$ cat src/rtl/instr_memory.sv
// ============================================================================
// Module   : instr_memory
// Purpose  : Word-organised instruction memory with a combinational fetch and an
//            asynchronously reloaded boot image. Optional clocked write port
//            enabled by defining INSTR_MEM_WRITE_EN.
// Revision : 1.0 - initial release
// ============================================================================
`default_nettype none

module instr_memory #(
  parameter int DEPTH = 64,
  parameter int AW    = $clog2(DEPTH)
) (
  input  logic        clk,
  input  logic        rst,
  input  logic [31:0] addr,
  output logic [31:0] out,
  output logic        misaligned,
  output logic        out_of_range,
  input  logic        we,
  input  logic [31:0] waddr,
  input  logic [31:0] wdata
);

  localparam logic [31:0] c_BYTES     = 32'(DEPTH * 4);
  localparam int          c_BOOT_LEN  = 6;
  localparam logic [31:0] c_BOOT [c_BOOT_LEN] = '{
    32'h2008_0005, 32'h2009_000A, 32'h0109_5020,
    32'hAC0A_0000, 32'h8C0B_0000, 32'h1000_FFFF
  };

  function automatic logic [31:0] f_boot(input logic [AW-1:0] idx);
    logic [31:0] v;
    v = 32'h0000_0000;
    for (int k = 0; k < c_BOOT_LEN; k++) begin
      if (32'(idx) == 32'(k)) v = c_BOOT[k];
    end
    return v;
  endfunction

  logic [AW-1:0] w_ridx;
  logic [31:0]   w_word;
  logic          w_in_range;

  assign w_ridx     = addr[AW+1:2];
  assign w_in_range = (addr < c_BYTES);

`ifdef INSTR_MEM_WRITE_EN
  logic [31:0]   r_mem [DEPTH];
  logic [AW-1:0] w_widx;
  logic          w_wr_ok;

  assign w_widx  = waddr[AW+1:2];
  // Misaligned or out-of-range writes are dropped rather than aliased onto a word.
  assign w_wr_ok = we && (waddr[1:0] == 2'b00) && (waddr < c_BYTES);

  always_ff @(posedge clk or posedge rst) begin
    if (rst) begin
      for (int i = 0; i < DEPTH; i++) begin
        r_mem[i] <= f_boot(AW'(i));
      end
    end else if (w_wr_ok) begin
      r_mem[w_widx] <= wdata;
    end
  end

  assign w_word = r_mem[w_ridx];
`else
  logic w_unused;

  // ROM build: the write port and clock stay on the port list but do nothing.
  assign w_word   = f_boot(w_ridx);
  assign w_unused = &{1'b0, clk, rst, we, waddr, wdata};
`endif

  assign out          = w_in_range ? w_word : 32'h0000_0000;
  assign misaligned   = (addr[1:0] != 2'b00);
  assign out_of_range = ~w_in_range;

endmodule

`default_nettype wire

$ cat config.mk
export PLATFORM = asap7
export DESIGN_NAME = instr_memory
export DESIGN_NICKNAME = d
export VERILOG_FILES = /design/src/rtl/instr_memory.sv
export SDC_FILE = /design/constraint.sdc
export NUM_CORES = 1
export LEC_CHECK = 0
export BUFFER_PORTS_ARGS = -buffer_cell BUFx3_ASAP7_75t_R
export CELL_PAD_IN_SITES_DETAIL_PLACEMENT = 1
export CELL_PAD_IN_SITES_GLOBAL_PLACEMENT = 1
export CORE_UTILIZATION = 10
export CORNER = WC
export DETAILED_ROUTE_END_ITERATION = 16
export PLACE_DENSITY = 0.91
export SLEW_MARGIN = 0
export SYNTH_ARGS = -nofsm -noshare
export SYNTH_HDL_FRONTEND = slang
export SYNTH_SLANG_ARGS = --single-unit
$ cat constraint.sdc
# times in ps, capacitances in fF
create_clock -name vclk -period 340
set_input_delay 51 -clock vclk [all_inputs]
set_output_delay 51 -clock vclk [all_outputs]
set_load 1 [all_outputs]
### Word level (Yosys, flattened, before mapping)

Cells that the tools add are included.

* magnitude comparators: 1
* equality and inequality tests: 5
* muxes and demuxes: 7
* bitwise gates (word level): 1
* reduce and logical (&&, ||, !) cells: 2

Operators by type and width (count)
* 32-bit 2-to-1 mux: 5
* 30-bit 2-to-1 mux: 2
* 32-bit by 9-bit less-than comparator with 1-bit output, second input constant: 1
* 6-bit by 2-bit equality test with 1-bit output, second input constant: 2
* 6-bit by 3-bit equality test with 1-bit output, second input constant: 2
* 6-bit by 1-bit equality test with 1-bit output, second input constant: 1
* 6-bit logical NOT: 1
* 2-bit nonzero test: 1
* 1-bit NOT: 1

* register bits after elaboration: 0
* bits of input ports: 99
* output and inout bits: 34
* word-level logic and storage cells: 16

### Logic depth before layout (Yosys ltp)

* depth in word-level cells: 8
* depth in mapped cells: 5
* depth with buffers taken out: 4

### Least setup slack after synthesis

Ideal clock, no wire load.

* path kind: input to output
* from: input addr[30]
* to: output out[10]
* arrival: 325.3 ps
* required time: 289.0 ps
* setup slack: -36.3 ps
* cell stages on the path: 5
* buffers on the path: 1
* cell sequence: OR4x1 > OR5x1 > NOR3x2 > AND2x2 > BUFx2

* word-level cells in the longest chain between the ends: 2

Ends and longest elaborated chain
* from (decl): line 16 `input logic [31:0] addr,`
* 32-bit by 9-bit less-than comparator with 1-bit output: line 46 `assign w_in_range = (addr < c_BYTES);`
* 32-bit 2-to-1 mux: line 76 `assign out = w_in_range ? w_word : 32'h0000_0000;`
* to (decl): line 17 `output logic [31:0] out,`

No other way between the ends.

### Worst setup path in the final report

* from: input addr[11]
* to: output out[6]

Same word-level chain as after synthesis.

==> results.md <==
- The share of the Yosys chip area taken by registers is 0.
- The sort of element at the start of the critical path is an input port.
- The number of cells in the design after placement is 147.
- 0 antenna diodes ended up in the layout.
- The worst-case IR drop observed on VDD is about 0.000094 V.
- The finished layout holds 147 standard cells, fillers aside.
- The placed wire-length estimate after detailed placement is 189.8 um.
- The static power due to leakage is 178.4 nW.
- The pin count of the biggest net entering global routing is 11.
- For this run, the post-layout net count is roughly 200.
- The summed negative setup slack over all endpoints is -928.9 ps.
- The depth of the worst hold-timing path is 3.
- For this run, the number of Yosys warnings is 1.
- The category of the critical setup timing path is input port to output pin.
- The worst setup path is captured at an output pin.
- In the finished design the tool counted flip-flops and latches totalling 0.
- For this run, the top clock speed supported by timing is between 2000 and 3000 MHz.
- Ranked by total cell area, the synthesized netlist is headed by BUFx2, OA21x2, OR4x1.
- Across the whole layout, storage elements account for 0 um2.
- In the final layout, the share of cells above drive strength 1 is 0.7320.
- In this run the remaining antenna-violating nets after routing total 0.
- The routed length per instance is around 1.3 um.
- At the worst endpoint, the required time is about 290 ps.
- The flow ran to the end, but the final reports show violations.
- The area of all placed cells without fillers is slightly above 10 um2.
- The die outline width is 8.978 um.
- Summing all multi-input logic gate instances after layout gives between 2 and 3 um2.
- Setup repair after global routing could not meet its margin everywhere.
- For this block, the initial DRC count from the detailed router was 1.
- STA puts the critical path data arrival time at approximately 330 ps.
- The starting density of the core is 0.1044.
- The final worst-path cycle share is 1.119.
- The fraction of synthesized cell area taken by the top area cell type is 0.3443.
- Counting every instance in the synthesized netlist gives 56.
- The signed area change from the synthesized netlist to the final layout is 111.1%.
- The number of vias per cell is between 4 and 5.
- The number of iterations in the first detailed-routing pass is 3.
- The final worst-path setup slack is -40.44 ps.
- The via count of the first global-routing pass was around 660.
- The count of buffers added on input and output ports is 59.
- The final reports fail on setup timing.
- For this block, the routed nets add up to 192 um of wire.
- Of all cell types, the one taking the most synthesized area is BUFx2.
- The capture endpoint of the worst hold path is misaligned.
- The floorplan step set the die height to 8.978 um.
- 133 I/O pins were placed.
- The worst min-delay path startpoint is addr[1].
- The mean area per synthesized cell is 0.08696 um2.
- The total congestion overflow is 0.
- The floorplan step defined a die boundary enclosing 80.60 um2.
- The type of the most critical hold path is input port to output pin.
- The core region is 46.66 um2.
- In this run the core area contains 25 standard-cell rows.
- After clock tree synthesis, the setup repair step added 0 buffers.
- The placed cell area is 10.05 um2.
- Across every metal layer, demand over resource in global routing totals 0.02672.
- The final number of max-transition violations was 0.
- The power per cell area is 1054 nW/um2.
- The count of endpoints failing setup in the final report is 25.
- Summing every instance area after synthesis gives 4.870 um2.
- Hold is met by 165.3 ps.
- For the pin with the worst max-slew slack, the measured transition is 60.12 ps.
- The count of clock-net buffers in the final layout is 0.
- The first global-routing pass estimated between 200 and 300 um of wire.
- The routed via count is 599.
- The final weighted congestion in routability-driven placement is between 0.4 and 0.5.
- The number of filler instances in the final layout is 269.
- The number of remaining DRC errors is 0.
- Headroom to the max-slew limit came out at 0.8121.
- The number of violations of the max-capacitance limit is 0.
- The count of different cell masters after synthesis is 15.
- The maximum fanout encountered on the critical timing path is 10.
- The final critical path time including I/O delays and setup is approximately 380 ps.
- The count of final hold-check violations was 0.
-- worst max-delay path: stages --
cell and delay, ps:
BUFx6f 19, OR4x1 57, OR5x1 81, NOR3x2 40, AND2x4 49, BUFx3 31
-- cell usage in the layout, fill, tap and decap left out, drive strengths merged --
cell   netlist  final
OA211        1      1
NOR3         1      1
AND2         3      3
NOR2         2      2
XNOR2        1      1
OR3          4      4
INV          3      3
OR5          2      2
OA21         4      4
AND3         4      4
OR4          4      4
TIELO        1      7
BUF         24     59
OR2          2      2
-- how the worst max path moves through the flow --
| stage | startpoint | to | cells past startpoint |
|---|---|---|---|
| floorplan | addr[30] | out[10] | 5 |
| global placement | addr[30] | out[13] | 6 |
| detailed placement | addr[30] | out[13] | 6 |
| CTS | addr[11] | out[13] | 6 |
| global route | addr[11] | out[13] | 6 |
| finish | addr[11] | out[6] | 6 |
-- repair_timing --
| item | in CTS | in global routing |
|---|---|---|
| endpoints found under the setup margin | 26 | 26 |
| resized for setup | 8 | 0 |
| hold buffers | 0 | 0 |
| pin swaps | 1 | 0 |
-- report_power, final --
part / switching, mW / internal (mW) / total (mW)
logic: 0.00325 / 0.00741 / 0.0108
registers: 0 / 0 / 0
clock network: 0 / 0 / 0
total: 0.00325 / 0.00741 / 0.0108
-- metrics by stage --
step	utilization	worst slack, ps	total power [mW]
after floorplan	-	-14.21	0.003769
after global placement	0.2153	-45.11	0.01010
after detailed placement	0.2153	-46.63	0.01026
after CTS	0.2203	-44.18	0.01083
after global routing	0.2203	-53.32	0.01133
final	0.2203	-40.44	0.01083
-- layer usage --
layer / wire [um] / track usage / part of all wire
M5: 31 / 0.02308 / 0.16
M7: 0 / 0 / 0
M4: 39 / 0.02256 / 0.20
M2: 49 / 0.04011 / 0.26
M3: 72 / 0.04802 / 0.38
M6: 0 / 0 / 0
-- Yosys cell counts --
cell,n
AND2x2,3
AND3x1,4
BUFx2,23
BUFx3,1
INVx1,3
NOR2x1,2
NOR3x2,1
OA211x2,1
OA21x2,4
OR2x2,2
OR3x1,4
OR4x1,4
OR5x1,2
TIELOx1,1
XNOR2x2,1
-- kinds of logic after synthesis --
| logic type | share of synthesized area |
|---|---|
| buf+inv | 0.3892 |
| compound gates | 0.1078 |
| other cells | 0.008982 |
| xor+xnor | 0.03293 |
| simple gates | 0.4611 |
-- layout make-up --
type	count	area share
Timing Repair Buffer	59	0.5248
Inverter	3	0.01277
Tap cell	50	0.1418
Tie cell	7	0.02979
Multi-Input combinational cell	28	0.2908
Note: power is estimated with default switching activity, not from simulation.
